<file path="src/rtl/parking_timer_display.sv">
`default_nettype none
// ============================================================================
// Module      : parking_timer_display
// Description : Parking-meter mm:ss up-counter with a 4-digit multiplexed
//               7-segment display and a blinking colon.
// Revision    : 1.0 - initial release
// ============================================================================
module parking_timer_display (
    input  logic       clk_40MHz,
    input  logic       rst,
    input  logic       clk_100Hz,
    input  logic       clk_2Hz,
    input  logic       clk_1Hz,
    input  logic       start,
    input  logic       stop,
    input  logic       clear,
    output logic [6:0] seg,
    output logic [3:0] an,
    output logic       dp,
    output logic       running,
    output logic       overflow
);

    typedef enum logic [1:0] {
        S_IDLE   = 2'd0,
        S_RUN    = 2'd1,
        S_PAUSED = 2'd2,
        S_FULL   = 2'd3
    } state_t;

    localparam logic [6:0] c_BLANK = 7'h7F;

    state_t     r_state, w_state_nxt;
    logic [3:0] r_mm_t, r_mm_o, r_ss_t, r_ss_o;
    logic [3:0] w_mm_t, w_mm_o, w_ss_t, w_ss_o;
    logic       r_prev_100hz, r_prev_1hz;
    logic       w_tick_100hz, w_tick_1hz;
    logic       w_at_max;
    logic [1:0] r_scan_idx;
    logic [3:0] w_digit;
    logic [6:0] w_seg_nxt;
    logic       w_dp_nxt;
    logic       w_colon;

    assign w_tick_100hz = clk_100Hz & ~r_prev_100hz;
    assign w_tick_1hz   = clk_1Hz & ~r_prev_1hz;
    assign w_at_max     = (r_mm_t == 4'd9) && (r_mm_o == 4'd9) &&
                          (r_ss_t == 4'd5) && (r_ss_o == 4'd9);

    always_ff @(posedge clk_40MHz) begin
        if (rst) begin
            r_state <= S_IDLE;
            r_mm_t  <= 4'd0;
            r_mm_o  <= 4'd0;
            r_ss_t  <= 4'd0;
            r_ss_o  <= 4'd0;
        end else begin
            r_state <= w_state_nxt;
            r_mm_t  <= w_mm_t;
            r_mm_o  <= w_mm_o;
            r_ss_t  <= w_ss_t;
            r_ss_o  <= w_ss_o;
        end
    end

    // clear > stop > start; a start edge swallows any coincident second tick
    always_comb begin
        w_state_nxt = r_state;
        w_mm_t      = r_mm_t;
        w_mm_o      = r_mm_o;
        w_ss_t      = r_ss_t;
        w_ss_o      = r_ss_o;
        if (clear) begin
            w_state_nxt = S_IDLE;
            w_mm_t      = 4'd0;
            w_mm_o      = 4'd0;
            w_ss_t      = 4'd0;
            w_ss_o      = 4'd0;
        end else if (stop) begin
            if (r_state == S_RUN) begin
                w_state_nxt = S_PAUSED;
            end
        end else if (start && (r_state == S_IDLE || r_state == S_PAUSED)) begin
            w_state_nxt = S_RUN;
        end else if (r_state == S_RUN && w_tick_1hz) begin
            if (w_at_max) begin
                w_state_nxt = S_FULL;
            end else if (r_ss_o != 4'd9) begin
                w_ss_o = r_ss_o + 4'd1;
            end else begin
                w_ss_o = 4'd0;
                if (r_ss_t != 4'd5) begin
                    w_ss_t = r_ss_t + 4'd1;
                end else begin
                    w_ss_t = 4'd0;
                    if (r_mm_o != 4'd9) begin
                        w_mm_o = r_mm_o + 4'd1;
                    end else begin
                        w_mm_o = 4'd0;
                        w_mm_t = r_mm_t + 4'd1;
                    end
                end
            end
        end
    end

    always_comb begin
        case (r_scan_idx)
            2'd0:    w_digit = r_ss_o;
            2'd1:    w_digit = r_ss_t;
            2'd2:    w_digit = r_mm_o;
            default: w_digit = r_mm_t;
        endcase
    end

    always_comb begin
        case (w_digit)
            4'd0:    w_seg_nxt = 7'h40;
            4'd1:    w_seg_nxt = 7'h79;
            4'd2:    w_seg_nxt = 7'h24;
            4'd3:    w_seg_nxt = 7'h30;
            4'd4:    w_seg_nxt = 7'h19;
            4'd5:    w_seg_nxt = 7'h12;
            4'd6:    w_seg_nxt = 7'h02;
            4'd7:    w_seg_nxt = 7'h78;
            4'd8:    w_seg_nxt = 7'h00;
            4'd9:    w_seg_nxt = 7'h10;
            default: w_seg_nxt = c_BLANK;
        endcase
        // colon sits on digit 2; it blinks with the 2 Hz level while counting
        w_colon  = (r_scan_idx == 2'd2) &&
                   (r_state == S_IDLE || r_state == S_PAUSED || clk_2Hz);
        w_dp_nxt = ~w_colon;
        if (r_state == S_FULL && !clk_2Hz) begin
            w_seg_nxt = c_BLANK;
            w_dp_nxt  = 1'b1;
        end
    end

    always_ff @(posedge clk_40MHz) begin
        if (rst) begin
            r_prev_100hz <= 1'b0;
            r_prev_1hz   <= 1'b0;
            r_scan_idx   <= 2'd0;
            seg          <= c_BLANK;
            an           <= 4'hF;
            dp           <= 1'b1;
            running      <= 1'b0;
            overflow     <= 1'b0;
        end else begin
            r_prev_100hz <= clk_100Hz;
            r_prev_1hz   <= clk_1Hz;
            if (w_tick_100hz) begin
                r_scan_idx <= r_scan_idx + 2'd1;
            end
            seg      <= w_seg_nxt;
            an       <= ~(4'b0001 << r_scan_idx);
            dp       <= w_dp_nxt;
            running  <= (w_state_nxt == S_RUN);
            overflow <= (w_state_nxt == S_FULL);
        end
    end

endmodule
`default_nettype wire

</file>
<file path="config.mk">
export PLATFORM = ihp-sg13g2
export DESIGN_NAME = parking_timer_display
export DESIGN_NICKNAME = d
export VERILOG_FILES = /design/src/rtl/parking_timer_display.sv
export SDC_FILE = /design/constraint.sdc
export NUM_CORES = 1
export LEC_CHECK = 0
export ABC_AREA = 1
export BUFFER_PORTS_ARGS = -buffer_cell sg13g2_buf_2
export CAP_MARGIN = 0
export CORE_ASPECT_RATIO = 0.9
export CORE_MARGIN = 20
export CORE_UTILIZATION = 50
export CTS_CLUSTER_SIZE = 8
export DETAILED_ROUTE_END_ITERATION = 6
export PLACE_DENSITY = 0.78
export SLEW_MARGIN = 10
export SYNTH_ARGS = -nofsm -noshare
export SYNTH_HDL_FRONTEND = slang
export SYNTH_SLANG_ARGS = --single-unit
</file>
<file path="constraint.sdc">
create_clock -name clk_40MHz -period 1.3 [get_ports clk_40MHz]
set_input_delay 0.195 -clock clk_40MHz [delete_from_list [all_inputs] [get_ports clk_40MHz]]
set_output_delay 0.195 -clock clk_40MHz [all_outputs]
set_load 0.1 [all_outputs]
</file>
# [Word-level counts from Yosys, hierarchy flattened]
# Memory sizes are Yosys's and may differ from the RTL's. A register that Yosys moved wholly into a read port is not among the register bits.
# Index checks and enable logic that the tools add are counted.
[classes] n_div=0 shift=1 n_eq_ne=14 mul=0 n_mux=10 n_addsub=5 order_cmp=0 n_bitwise=12 reduce_logical=18
[op_table] cell="$add 4x1->4 const B" count=4
[op_table] cell="$eq 4x4->1 const B" count=3
[op_table] cell="$mux 2" count=6
[op_table] cell="$mux 4" count=3
[op_table] cell="$pmux 4 s3" count=1
[op_table] cell="$not 1->1" count=9
[op_table] cell="$eq 2x2->1 const B" count=4
[op_table] cell="$ne 4x4->1 const B" count=2
[op_table] cell="$logic_and 1x1->1" count=7
[op_table] cell="$reduce_and 7->1" count=1
[op_table] cell="$eq 2x1->1 const B" count=3
[op_table] cell="$reduce_and 6->1" count=1
[op_table] cell="$reduce_and 5->1" count=1
[op_table] cell="$eq 4x3->1 const B" count=1
[op_table] cell="$logic_not 2->1" count=2
[op_table] cell="$ne 4x3->1 const B" count=1
[op_table] cell="$not 4->4" count=1
[op_table] cell="$reduce_and 4->1" count=1
[op_table] cell="$reduce_or 2->1" count=2
[op_table] cell="$shl 1x2->4 const A" count=1
[op_table] cell="$add 2x1->2 const B" count=1
[op_table] cell="$and 1x1->1" count=2
[op_table] cell="$logic_or 1x1->1" count=2
[op_table] cell="$logic_not 1->1" count=1
[word_totals] register_bits=29 mem_count=1 ram_bits=0 latch_bits=0 inputBits=8 romBits=112 word_cells=73 output_inout_bits=14
[memory_table] name="(name not given)" words=16 word_bits=7 read_ports=1 rd_clocked_by_memory_dff=1 write_ports=0 line="117" source="case (w_digit)"

# [Longest topological paths before layout]
# Gate-level depths: netlist (run 1).
[logic_depth] depth_word=10 ltp_mapped=10 depth_no_buf=10

# [Worst setup path after synthesis (run 1)]
# OpenSTA, ideal clock, no wires.
[synth_path] path_type="reg-to-reg" startpoint="reg r_state[0]" endpoint="reg r_mm_o[3]" setup_time_ps=125 required_time_ps=1175 path_buffers=0 t_arrival_ps=913 stages_incl_launch_ff=9 period_less_slack_ps=1037 slack_ps=263 path_cell_list="dfrbpq_1 > nand2_2 > nor4_2 > nand2b_1 > nor2b_2 > nand2_2 > inv_2 > nand2_1 > a21oi_2"
[synth_between] elab_chain_len=5 word_cells_on_any_way=8 cone_classes="eq/ne: 2; bitwise: 1; reduce/logical: 5"
[synth_rtl] item="start, declared" line="33" source="state_t r_state, w_state_nxt;"
[synth_rtl] item="start signal, assigned" line="58" source="r_state <= w_state_nxt;"
[synth_rtl] item="$eq 2x2->1 / $logic_not 2->1 (equally long branches)" line="83" source="end else if (start && (r_state == S_IDLE || r_state == S_PAUSED)) begin"
[synth_rtl] item="$logic_or 1x1->1" line="83"
[synth_rtl] item="$logic_and 1x1->1" line="83"
[synth_rtl] item="$not 1->1 (no line)"
[synth_rtl] item="$reduce_and 6->1 (no line) (*)"
[synth_rtl] item="end signal, assigned" line="60" source="r_mm_o <= w_mm_o;"
[synth_rtl] item="end, declared" line="34" source="logic [3:0] r_mm_t, r_mm_o, r_ss_t, r_ss_o;"
# Mark *: on every way between the ends. The rest lies on a longest branch, timed or not.
# A chain may end at the register's enable or synchronous reset.

# [Worst setup path in the final report (run 1)]
[layout_path] startpoint="reg r_ss_o[1]" endpoint="reg r_ss_t[1]"
[layout_between] elab_chain_len=4 word_cells_on_any_way=6 cone_classes="eq/ne: 2; bitwise: 2; reduce/logical: 2"
[layout_rtl] item="start, declared" line="34"
[layout_rtl] item="start signal, assigned" line="62" source="r_ss_o <= w_ss_o;"
[layout_rtl] item="$eq 4x4->1" line="48" source="(r_ss_t == 4'd5) && (r_ss_o == 4'd9);"
[layout_rtl] item="$logic_and 1x1->1" line="48"
[layout_rtl] item="$not 1->1 (no line)"
[layout_rtl] item="$reduce_and 5->1 (no line) (*)"
[layout_rtl] item="end signal, assigned" line="61" source="r_ss_t <= w_ss_t;"
[layout_rtl] item="end, declared" line="34"
# Marked as above.

==> results of run 1 <==
## kinds of logic after synthesis
| logic type | count (synthesis) | share of synthesized area |
|---|---|---|
| DFF | 36 | 0.5151 |
| buffers and inverters | 31 | 0.05300 |
| and+or+nand+nor | 130 | 0.3153 |
| AOI/OAI and AO/OA | 32 | 0.08901 |
| other | 1 | 0.002120 |
| xor gates and xnor gates | 6 | 0.02544 |
## placed cells by master (no fill, tap or decap), drive strengths merged
cell type,count
a21oi,13
a22oi,2
and2,1
buf,37
dfrbpq,36
inv,34
nand2,56
nand2b,3
nand3,11
nand3b,1
nand4,1
nor2,35
nor2b,10
nor3,10
nor4,1
o21ai,17
or2,1
tiehi,36
xnor2,5
xor2,1
## through the flow
stage | instances | worst slack (ps)
floorplan | 271 | 262.5
global placement | 295 | 143.3
detailed placement | 295 | 89.43
CTS | 308 | 70.05
global route | 311 | 0.5393
finish | 311 | 71.92
## power by group through the flow
stage	Combinational, mW	Clock [mW]	Sequential, mW
floorplan	0.0453	0	1.58
global placement	0.137	0	1.52
detailed placement	0.138	0	1.52
CTS	0.139	0.535	1.50
global route	0.152	0.580	1.51
finish	0.140	0.513	1.51
## state kept, by name (all words and copies together), names as in the netlist
name	count
r_prev_1hz	1
r_scan_idx	2
r_mm_o	4
r_state	2
dp	1
an	4
seg	7
r_ss_t	4
overflow	1
r_ss_o	4
r_mm_t	4
r_prev_100hz	1
running	1
## final timing paths
kind | end | slack [ps] | cells past startpoint
hold / removal | r_prev_100hz | 120 | 3
setup / recovery | r_ss_t[1] | 70 | 10
setup reg to reg | r_ss_t[1] | 70 | 10
hold reg to reg | r_mm_o[0] | 330 | 2
## cell type report
| cell class | count | area, sq um |
|---|---|---|
| flip-flops and latches | 36 | 1764 |
| tie cells | 36 | 261.3 |
| multi-input cells | 168 | 1479 |
| repair buffers | 28 | 243.1 |
| clock inverters | 4 | 21.77 |
| fillers | 380 | 2495 |
| inverters | 30 | 174.2 |
| clock buffers | 9 | 130.6 |
## metal layers
layer   vias to the layer above  GRT usage  wire length (microns)
Metal5                        -          0                      0
Metal1                      888          -                      -
Metal2                      638     0.1332                   2987
Metal4                        0          0                     63
Metal3                       18    0.08679                   2288
## critical path, stage by stage, from the launching register on
cell,delay (ps)
sg13g2_dfrbpq_1,210
sg13g2_nand2b_1,110
sg13g2_nor2_2,110
sg13g2_nand2_1,80
sg13g2_nand2b_1,100
sg13g2_nor2b_2,120
sg13g2_buf_2,120
sg13g2_inv_2,40
sg13g2_nor2_1,80
sg13g2_nor2_1,50
sg13g2_nor3_1,80
## timing repair
item                                    CTS  global route
gates resized for setup                   0             2
hold endpoints to repair                  0             0
setup buffers                             0             3
endpoints found under the setup margin    0             5
==> summary.md, run 1 <==
| Metric | Value |
|---|---|
| Clock tree from TritonCTS | `built` |
| Syn Area/Cell | `~15 sq um` |
| Final Max Slew Viols | `0` |
| Pin count of the biggest net entering global routing | `9` |
| Buffer type at the clock tree root | `sg13g2_buf_4` |
| Core Region | `between 6000 and 7000 sq um` |
| Crit. Startpoint | `r_ss_o[1]` |
| Total power per unit cell area | `about 530 nW/um^2` |
| Sum of negative setup slack | `0 ps` |
| Clk pin slew, worst setup/hold paths | `40 ps` |
| Max Clock Skew | `about 7.6 ps` |
| Routability Congestion | `0.4531` |
| Via count of the first global-routing pass | `~1,600` |
| Placement-stage cell area | `~3900 sq um` |
| Internal power | `around 1.8 mW` |
| Startpoint of the most critical hold path | `clk_100Hz` |
| Final antenna-violating net count | `0` |
| Unrepaired setup endpoints after global routing | `false` |
| Number of well taps | `0` |
| Setup-violating endpoint count in the final report | `0` |
| Result of the run | `finished, final reports clean` |
| Sequential power share | `0.698` |
| Shortest clock period the worst path allows after layout | `around 1200 ps` |
| Cell type with the highest aggregate area in the netlist | `sg13g2_dfrbpq_1` |
| Beginning of the worst register-to-register path | `r_ss_o[1]` |
| Post-detailed-routing wire length | `between 5000 and 6000 microns` |
| Wire length of the first global-routing pass | `about 8700 microns` |
| Warnings, synthesis | `1` |
| Ports placed on the boundary | `22` |
| Net count reported at finish | `317` |
| Most instantiated library cell after synthesis | `sg13g2_nand2_1` |
| Total Power Consumption | `around 2.2 mW` |
| NetSw | `~370 uW` |
| Worst vdd ir | `about 0.0032 V` |
| Initial antenna violation count | `0` |
| Max-fanout violation count | `0` |
| Clock buffers created by TritonCTS | `9` |
| Slew @ Worst Pin | `roughly 220 ps` |
| CP Data Required Time | `1390 ps` |
| Comb power frac | `0.065` |
| Max clock buf depth | `2` |
| Area share of the largest cell type after synthesis | `0.5151` |
| Violation count after the first detailed-routing iteration | `52` |
| Layout cell share with drive strength beyond 1 | `0.1704` |
| Arrival time at the worst endpoint | `1320 ps` |
| Type of the worst min-delay path | `in2reg` |
| Port buffer count | `21` |
| Horizontal extent of the die | `roughly 130 microns` |
| Overall via count from detail_route | `about 1,500` |
| Post-route cell area | `4073 sq um` |
| Dominant synthesized flop cell | `sg13g2_dfrbpq_1` |
| Number of endpoints with negative hold slack in the final report | `0` |
| Number of H-tree levels | `3` |
| Floorplan row count | `20` |
| CTS Sinks | `36` |
| Total overflow reported by the global router | `0` |
| Hold Buf Count CTS | `0` |
| Highest fanout seen on the critical path | `5` |
| Clock network latency to the later pin of the worst-skew pair | `between 200 and 250 ps` |
| Starting Density | `0.5213` |
| Part of the Yosys area used for sequential elements | `0.5151` |
| Maximum clock frequency | `a little over 800 MHz` |
| Mapped Area | `3424 sq um` |
| Final-layout worst hold slack | `roughly 120 ps` |
| Number of distinct library cell variants in the gate-level netlist after synthesis | `26` |
| Final routed DRC violation total | `0` |
| Die Outline Area | `approximately 15,000 sq um` |
| Category of the most critical setup path | `reg2reg` |
| Number of detailed-routing iterations run before antenna repair | `4` |
| Number of max-cap violations | `0` |
| Share of total power in the clock network | `0.238` |
| Synthesized instance count | `between 200 and 250` |
| Number of vias per cell | `between 4 and 5` |
| Number of register bits inferred by synthesis | `36` |
| Routed wire length per instance | `around 17 microns` |
| Endpoint class of the critical path | `flop` |
| Most area-consuming cells after synthesis | `sg13g2_dfrbpq_1 (52%), sg13g2_nand2_1 (11%), sg13g2_nor2_1 (6.1%)` |
| Worst slew margin relative to its limit | `0.9128` |
| Number of antenna cells inserted | `0` |
| Top cells by count, synth | `sg13g2_nand2_1 (51), sg13g2_dfrbpq_1 (36), sg13g2_nor2_1 (29)` |
| Height of the die | `118.5 microns` |
| Post-detail-place hpwl | `between 4000 and 5000 microns` |
| Worst setup SP type | `flop` |
| Utilization after layout | `0.6202` |
| Switching Share | `0.1710` |
| Leakage dissipation | `between 150 and 200 nW` |
| Share of the clock period used by the worst path | `0.9447` |
| Area growth syn-to-layout | `18.97%` |
| Global-route total usage across every layer | `0.05363` |
Note: power is estimated with default switching activity, not from simulation.
==> run 2: changes to the inputs <==
Settings changed: ABC_AREA 1 to not set, PLACE_DENSITY 0.78 to 0.79, SLEW_MARGIN 10 to not set, TNS_END_PERCENT set to 5.
==> run 2 against run 1 <==
Effect of this change:
- fmax down 5.2%
- via count shrank 4.0%
- combinational power rose by 24%
- utilization increased by 5.4 points
- clock power about the same
- critical path type unchanged
- largest cell class unchanged
==> summary.md, run 2 <==
| Metric | Value |
|---|---|
| Max Clock Skew | `roughly 5.3 ps` |
| Maximum clock frequency | `between 700 and 800 MHz` |
| CP Data Required Time | `roughly 1400 ps` |
| Synthesized instance count | `about 190` |
| Leakage dissipation | `141.1 nW` |
| Worst vdd ir | `between 0.005 and 0.006 V` |
| Highest fanout seen on the critical path | `3` |
| Top library cells by usage in the layout, fill and taps aside | `sg13g2_dfrbpq_1 (36), sg13g2_tiehi (36), sg13g2_buf_1 (29)` |
| Switching Share | `0.1729` |
| Die Outline Area | `~15,000 sq um` |
| Wire length of the first global-routing pass | `approximately 9000 microns` |
| Max-fanout violation count | `0` |
| Worst slew margin relative to its limit | `0.8950` |
| Area growth syn-to-layout | `25.10%` |
| Number of H-tree levels | `3` |
| Total power per unit cell area | `roughly 540 nW/um^2` |
| Number of well taps | `0` |
| Height of the die | `about 120 microns` |
| Top cell by count, worst path | `sg13g2_buf_1` |
| Via count of the first global-routing pass | `1,504` |
| Crit path cell chain | `nor2b_2 > nand4_1 > buf_1 > nor4_2 > buf_1 > a21o_1 > a21oi_2 > nor3_2` |
| Category of the most critical setup path | `reg2reg` |
| Cell with the largest stage delay on the worst path | `sg13g2_nor4_2` |
| Horizontal extent of the die | `around 130 microns` |
| Top cells by count, synth | `sg13g2_dfrbpq_1 (36), sg13g2_nor2_1 (24), sg13g2_nand2_1 (17)` |
| Slew @ Worst Pin | `263.4 ps` |
| Worst setup SP type | `flop` |
| Number of endpoints with negative hold slack in the final report | `0` |
| Endpoint of the worst hold-timing path | `r_prev_100hz` |
| Most area-consuming cells after synthesis | `sg13g2_dfrbpq_1 (54%), sg13g2_nor2_1 (5.3%), sg13g2_mux4_1 (4.6%)` |
| Setup-violating endpoint count in the final report | `0` |
| Final-layout worst hold slack | `129.9 ps` |
| Overall via count from detail_route | `around 1,500` |
| Sequential power share | `0.687` |
| Clk pin slew, worst setup/hold paths | `approximately 40 ps` |
| Cell type with the highest aggregate area in the netlist | `sg13g2_dfrbpq_1` |
| Clock tree from TritonCTS | `built` |
| Global-route total usage across every layer | `0.05575` |
| Sum of negative setup slack | `0 ps` |
| WL Metal3 | `roughly 2400 microns` |
| Dominant synthesized flop cell | `sg13g2_dfrbpq_1` |
| Arrival time at the worst endpoint | `1390 ps` |
| Mapped Area | `between 3000 and 4000 sq um` |
| Violation count after the first detailed-routing iteration | `between 90 and 100` |
| Startpoint of the most critical hold path | `clk_100Hz` |
| Most instantiated library cell after synthesis | `sg13g2_dfrbpq_1` |
| Core Region | `approximately 6000 sq um` |
| Syn Area/Cell | `approximately 18 sq um` |
| Number of vias per cell | `5.259` |
| Register ranked first by flip-flop count | `seg` |
| Post-route cell area | `~4100 sq um` |
| Routed wire length per instance | `20.12 microns` |
| Result of the run | `finished, final reports clean` |
| Internal power | `about 1.8 mW` |
| Floorplan row count | `19` |
| Max clock buf depth | `2` |
| Routability Congestion | `roughly 0.47` |
| Largest register FFs | `7` |
| Total overflow reported by the global router | `0` |
| Comb power frac | `0.079` |
| Port buffer count | `21` |
| Type of the worst min-delay path | `in2reg` |
| Buffer type at the clock tree root | `sg13g2_buf_4` |
| Ports placed on the boundary | `22` |
| Routed length on Metal2 | `approximately 3200 microns` |
| Number of distinct library cell variants in the gate-level netlist after synthesis | `30` |
| Net count reported at finish | `~290` |
| Setup slack, reg-to-reg | `between 5 and 6 ps` |
| Placement-stage cell area | `between 3000 and 4000 sq um` |
| Crit path largest cell delay | `200 ps` |
| Beginning of the worst register-to-register path | `r_mm_o[0]` |
| Capture instance of the worst register-to-register path | `r_state[1]` |
| Post-detail-place hpwl | `between 4000 and 5000 microns` |
| Worst hold path depth | `2` |
| Routed wl Metal4 | `145 microns` |
| Clock network latency to the later pin of the worst-skew pair | `between 200 and 250 ps` |
| Part of the Yosys area used for sequential elements | `0.5361` |
| Final routed DRC violation total | `0` |
| Shortest clock period the worst path allows after layout | `1295 ps` |
| Post-detailed-routing wire length | `between 5000 and 6000 microns` |
| Layout cell share with drive strength beyond 1 | `0.1631` |
| Number of cells on the worst reg-to-reg path | `8` |
| NetSw | `about 380 uW` |
| Hold Buf Count CTS | `0` |
| Number of antenna cells inserted | `0` |
| CTS Sinks | `36` |
| Share of the clock period used by the worst path | `0.9960` |
| Clock buffers created by TritonCTS | `9` |
| Total Power Consumption | `~2.2 mW` |
| Pin count of the biggest net entering global routing | `9` |
| Share of total power in the clock network | `0.234` |
| Warnings, synthesis | `1` |
| Starting Density | `0.5391` |
| Initial antenna violation count | `0` |
| Final antenna-violating net count | `0` |
| Number of register bits inferred by synthesis | `36` |
| Number of max-cap violations | `0` |
| Number of detailed-routing iterations run before antenna repair | `4` |
| Placement Setup Slack | `41.07 ps` |
| Worst Setup Slack, final | `5.205 ps` |
| Unrepaired setup endpoints after global routing | `true` |
| Area share of the largest cell type after synthesis | `0.5361` |
| Endpoint class of the critical path | `flop` |
| Final Max Slew Viols | `0` |
## run 2: cell types whose count changed in the layout (fill, tap and decap cells not counted), sizes merged, moves of 3 or more
| cell | before | now |
|---|---|---|
| nand3 | 11 | 6 |
| inv | 34 | 13 |
| mux4 | 0 | 4 |
| nor2 | 35 | 24 |
| o21ai | 17 | 8 |
| buf | 37 | 61 |
| nand2 | 56 | 17 |
| nor4 | 1 | 7 |
| a21oi | 13 | 10 |
| or2 | 1 | 5 |
| nand2b | 3 | 8 |
| and2 | 1 | 6 |
| xor2 | 1 | 7 |
## run 2: layer usage
metal,vias up,part of all wire,global-route usage
Metal5,-,0,0
Metal4,0,0.026,0.001585
Metal3,27,0.42,0.08604
Metal2,645,0.56,0.1423
Metal1,811,-,-
## run 2: layout make-up
class                      instances  area (sq um)
clock buffer                       9         130.6
clock inverter                     4         21.77
multi-input combinational        136          1470
timing repair buffer              52         419.1
sequential                        36          1764
tie                               36         261.3
fill                             308          1987
inverter                           9         48.99
## run 2: stage by stage
stage | utilization | cells
after floorplan | - | 220
after global placement | 0.6381 | 263
after detailed placement | 0.6381 | 263
after CTS | 0.6631 | 276
after global routing | 0.6744 | 282
final | 0.6744 | 282
## run 2: how the worst max path moves through the flow
stage / endpoint / slack (ps) / from
after floorplan: r_mm_t[3] / 120 / r_state[1]
after global placement: r_mm_o[3] / 60 / clk_1Hz
after detailed placement: r_mm_o[3] / 40 / stop
after CTS: r_mm_t[1] / 50 / r_ss_o[0]
after global routing: r_ss_o[3] / -70 / r_mm_o[0]
final: r_state[1] / 5 / r_mm_o[0]
## run 2: worst max-delay path: cells and delay by family (launching register included)
kind / cells / cell delay, ps
buffers and inverters: 2 / 240
AND/OR/NAND/NOR: 4 / 530
AO/OA/AOI/OAI: 2 / 200
flip-flops: 1 / 190
## run 2: cell families after synthesis
family / after synthesis / synth area share
flops: 36 / 0.5361
other cells: 1 / 0.002206
compound gates: 21 / 0.06232
buf+inv: 12 / 0.02206
xor+xnor: 14 / 0.06178
mux: 4 / 0.04633
simple gates: 97 / 0.2692
## run 2: power by group through the flow
stage                     sequential, mW  combinational, mW  clock [mW]
after floorplan                     1.59             0.0755           0
after global placement              1.53              0.170           0
final                               1.51              0.173       0.516
after detailed placement            1.53              0.172           0
after CTS                           1.51              0.172       0.536
after global routing                1.51              0.184       0.583
## run 2: timing repair
action / 4_1_cts / 5_1_grt
gates resized for setup: 0 / 7
setup endpoints to repair: 0 / 14
setup buffers: 0 / 6
==> run 3: changes to the inputs <==
Settings changed: CORE_UTILIZATION 50 to 45, PLACE_DENSITY 0.79 to 0.73.
==> run 3 against run 2 <==
Effect of this change:
- first-iteration DRC count down 58%
- sequential cell count stayed put
- sequential power barely moved
- die area up 7.4%
- largest power group unchanged
- highest routed layer is now Metal5
==> summary.md, run 3 (synthesis gave the netlist of run 2 again) <==
| Metric | Value |
|---|---|
| Wire length of the first global-routing pass | `8560 microns` |
| Initial antenna violation count | `0` |
| Worst Setup Slack, final | `approximately 36 ps` |
| Global-route total usage across every layer | `0.04928` |
| Highest fanout seen on the critical path | `5` |
| Post-detailed-routing wire length | `around 5200 microns` |
| Number of H-tree levels | `3` |
| Final Max Slew Viols | `0` |
| Violation count after the first detailed-routing iteration | `40` |
| Routed wire length per instance | `~18 microns` |
| Number of max-cap violations | `0` |
| Post-route cell area | `just over 4000 sq um` |
| Horizontal extent of the die | `130.1 microns` |
| Clock network latency to the later pin of the worst-skew pair | `around 220 ps` |
| Number of antenna cells inserted | `0` |
| Routability Congestion | `0.5023` |
| Max Clock Skew | `~5 ps` |
| Number of detailed-routing iterations run before antenna repair | `6` |
| Shortest clock period the worst path allows after layout | `around 1300 ps` |
| Height of the die | `121.1 microns` |
| Max-fanout violation count | `0` |
| Net count reported at finish | `between 200 and 300` |
| Final instance count without filler cells | `~280` |
| Endpoint class of the critical path | `flop` |
| Largest register FFs | `7` |
| Setup slack, reg-to-reg | `between 30 and 40 ps` |
| Overall via count from detail_route | `between 1,000 and 1,500` |
| Worst slew margin relative to its limit | `0.9072` |
| Routed wl Metal4 | `about 38 microns` |
| Number of endpoints with negative hold slack in the final report | `0` |
| Core Region | `6786 sq um` |
| Total power per unit cell area | `roughly 540 nW/um^2` |
| Crit path largest cell delay | `230 ps` |
| Post-detail-place hpwl | `roughly 4100 microns` |
| Ports placed on the boundary | `22` |
| Type of the worst min-delay path | `in2reg` |
| Placement Setup Slack | `25.47 ps` |
| Number of well taps | `0` |
| Utilization after layout | `0.6045` |
| CTS Sinks | `36` |
| Clock tree from TritonCTS | `built` |
| Filler instances | `about 370` |
| Unrepaired setup endpoints after global routing | `true` |
| Floorplan row count | `20` |
| Worst setup SP type | `flop` |
| Placed Cells | `about 270` |
| Arrival time at the worst endpoint | `around 1400 ps` |
| Pin count of the biggest net entering global routing | `9` |
| Starting Density | `0.4848` |
| Hold Buf Count CTS | `0` |
| Total Power Consumption | `between 2 and 2.5 mW` |
| Via count of the first global-routing pass | `1,533` |
| Cell with the largest stage delay on the worst path | `sg13g2_or4_1` |
| Maximum clock frequency | `between 700 and 800 MHz` |
| CP Data Required Time | `roughly 1400 ps` |
| Crit path cell chain | `nand2b_2 > or4_1 > buf_1 > or2_2 > or3_1 > o21ai_1 > a21oi_1` |
| Slew @ Worst Pin | `232.7 ps` |
| Die Outline Area | `between 15,000 and 20,000 sq um` |
| Top library cells by usage in the layout, fill and taps aside | `sg13g2_dfrbpq_1 (36), sg13g2_tiehi (36), sg13g2_buf_1 (30)` |
| Worst vdd ir | `0.003920 V` |
| Routed length on Metal2 | `between 2000 and 3000 microns` |
| Layout cell share with drive strength beyond 1 | `0.1449` |
| Placement-stage cell area | `3921 sq um` |
| Final-layout worst hold slack | `roughly 130 ps` |
| Sum of negative setup slack | `0 ps` |
| Setup-violating endpoint count in the final report | `0` |
| Buffer type at the clock tree root | `sg13g2_buf_4` |
| Category of the most critical setup path | `reg2reg` |
| Number of buffer and inverter stages on the critical path | `1` |
| Family with the most delay on the worst path | `simple AND/OR/NAND/NOR gates` |
| Area growth syn-to-layout | `24.71%` |
| Port buffer count | `21` |
| Final antenna-violating net count | `0` |
| Result of the run | `finished, final reports clean` |
| Clk pin slew, worst setup/hold paths | `40 ps` |
| Register ranked first by flip-flop count | `seg` |
| Share of the clock period used by the worst path | `0.9722` |
| Max clock buf depth | `2` |
| Top layer used by detailed routing | `Metal5` |
| WL Metal3 | `2355 microns` |
| Total overflow reported by the global router | `0` |
| Number of vias per cell | `5.134` |
| Clock buffers created by TritonCTS | `9` |
| Final routed DRC violation total | `0` |
| Leakage dissipation | `around 180 nW` |
run 3: cell count changes in the layout (fill, tap and decap cells not counted), sizes merged:
cell	change
buf	+1
run 3: repair_timing:
item	in CTS	in global routing
resized for setup	0	2
setup buffers	0	3
endpoints found under the setup margin	0	12
run 3: per-layer routing:
layer | GRT usage | vias to the layer above
Metal5 | 0 | -
Metal1 | - | 816
Metal2 | 0.1185 | 623
Metal4 | 0 | 2
Metal3 | 0.08385 | 12
run 3: path summary, 6_finish.rpt:
path | start | end | cells past startpoint
hold reg to reg | r_mm_t[3] | r_mm_t[3] | 2
setup reg to reg | r_state[1] | r_ss_t[2] | 7
setup / recovery | r_state[1] | r_ss_t[2] | 7
hold / removal | clk_100Hz | r_prev_100hz | 2
run 3: power by group:
| group | switching, mW | internal (mW) |
|---|---|---|
| Combinational | 0.112 | 0.0599 |
| Sequential | 0.0135 | 1.50 |
| Clock | 0.252 | 0.262 |
run 3: area by class of cell:
class,instances,area [sq um],share of cell area
Timing Repair Buffer,53,426.4,0.1039
Clock buffer,9,130.6,0.03184
Multi-Input combinational cell,136,1450,0.3534
Tie cell,36,261.3,0.06369
Inverter,9,48.99,0.01194
Clock inverter,4,21.77,0.005307
Sequential cell,36,1764,0.4299
run 3: worst register-to-register path, stage by stage, from the launching register on:
cell and delay [ps]:
sg13g2_dfrbpq_1 180, sg13g2_nand2b_2 120, sg13g2_or4_1 230, sg13g2_buf_1 100
sg13g2_or2_2 170, sg13g2_or3_1 180, sg13g2_o21ai_1 110, sg13g2_a21oi_1 70
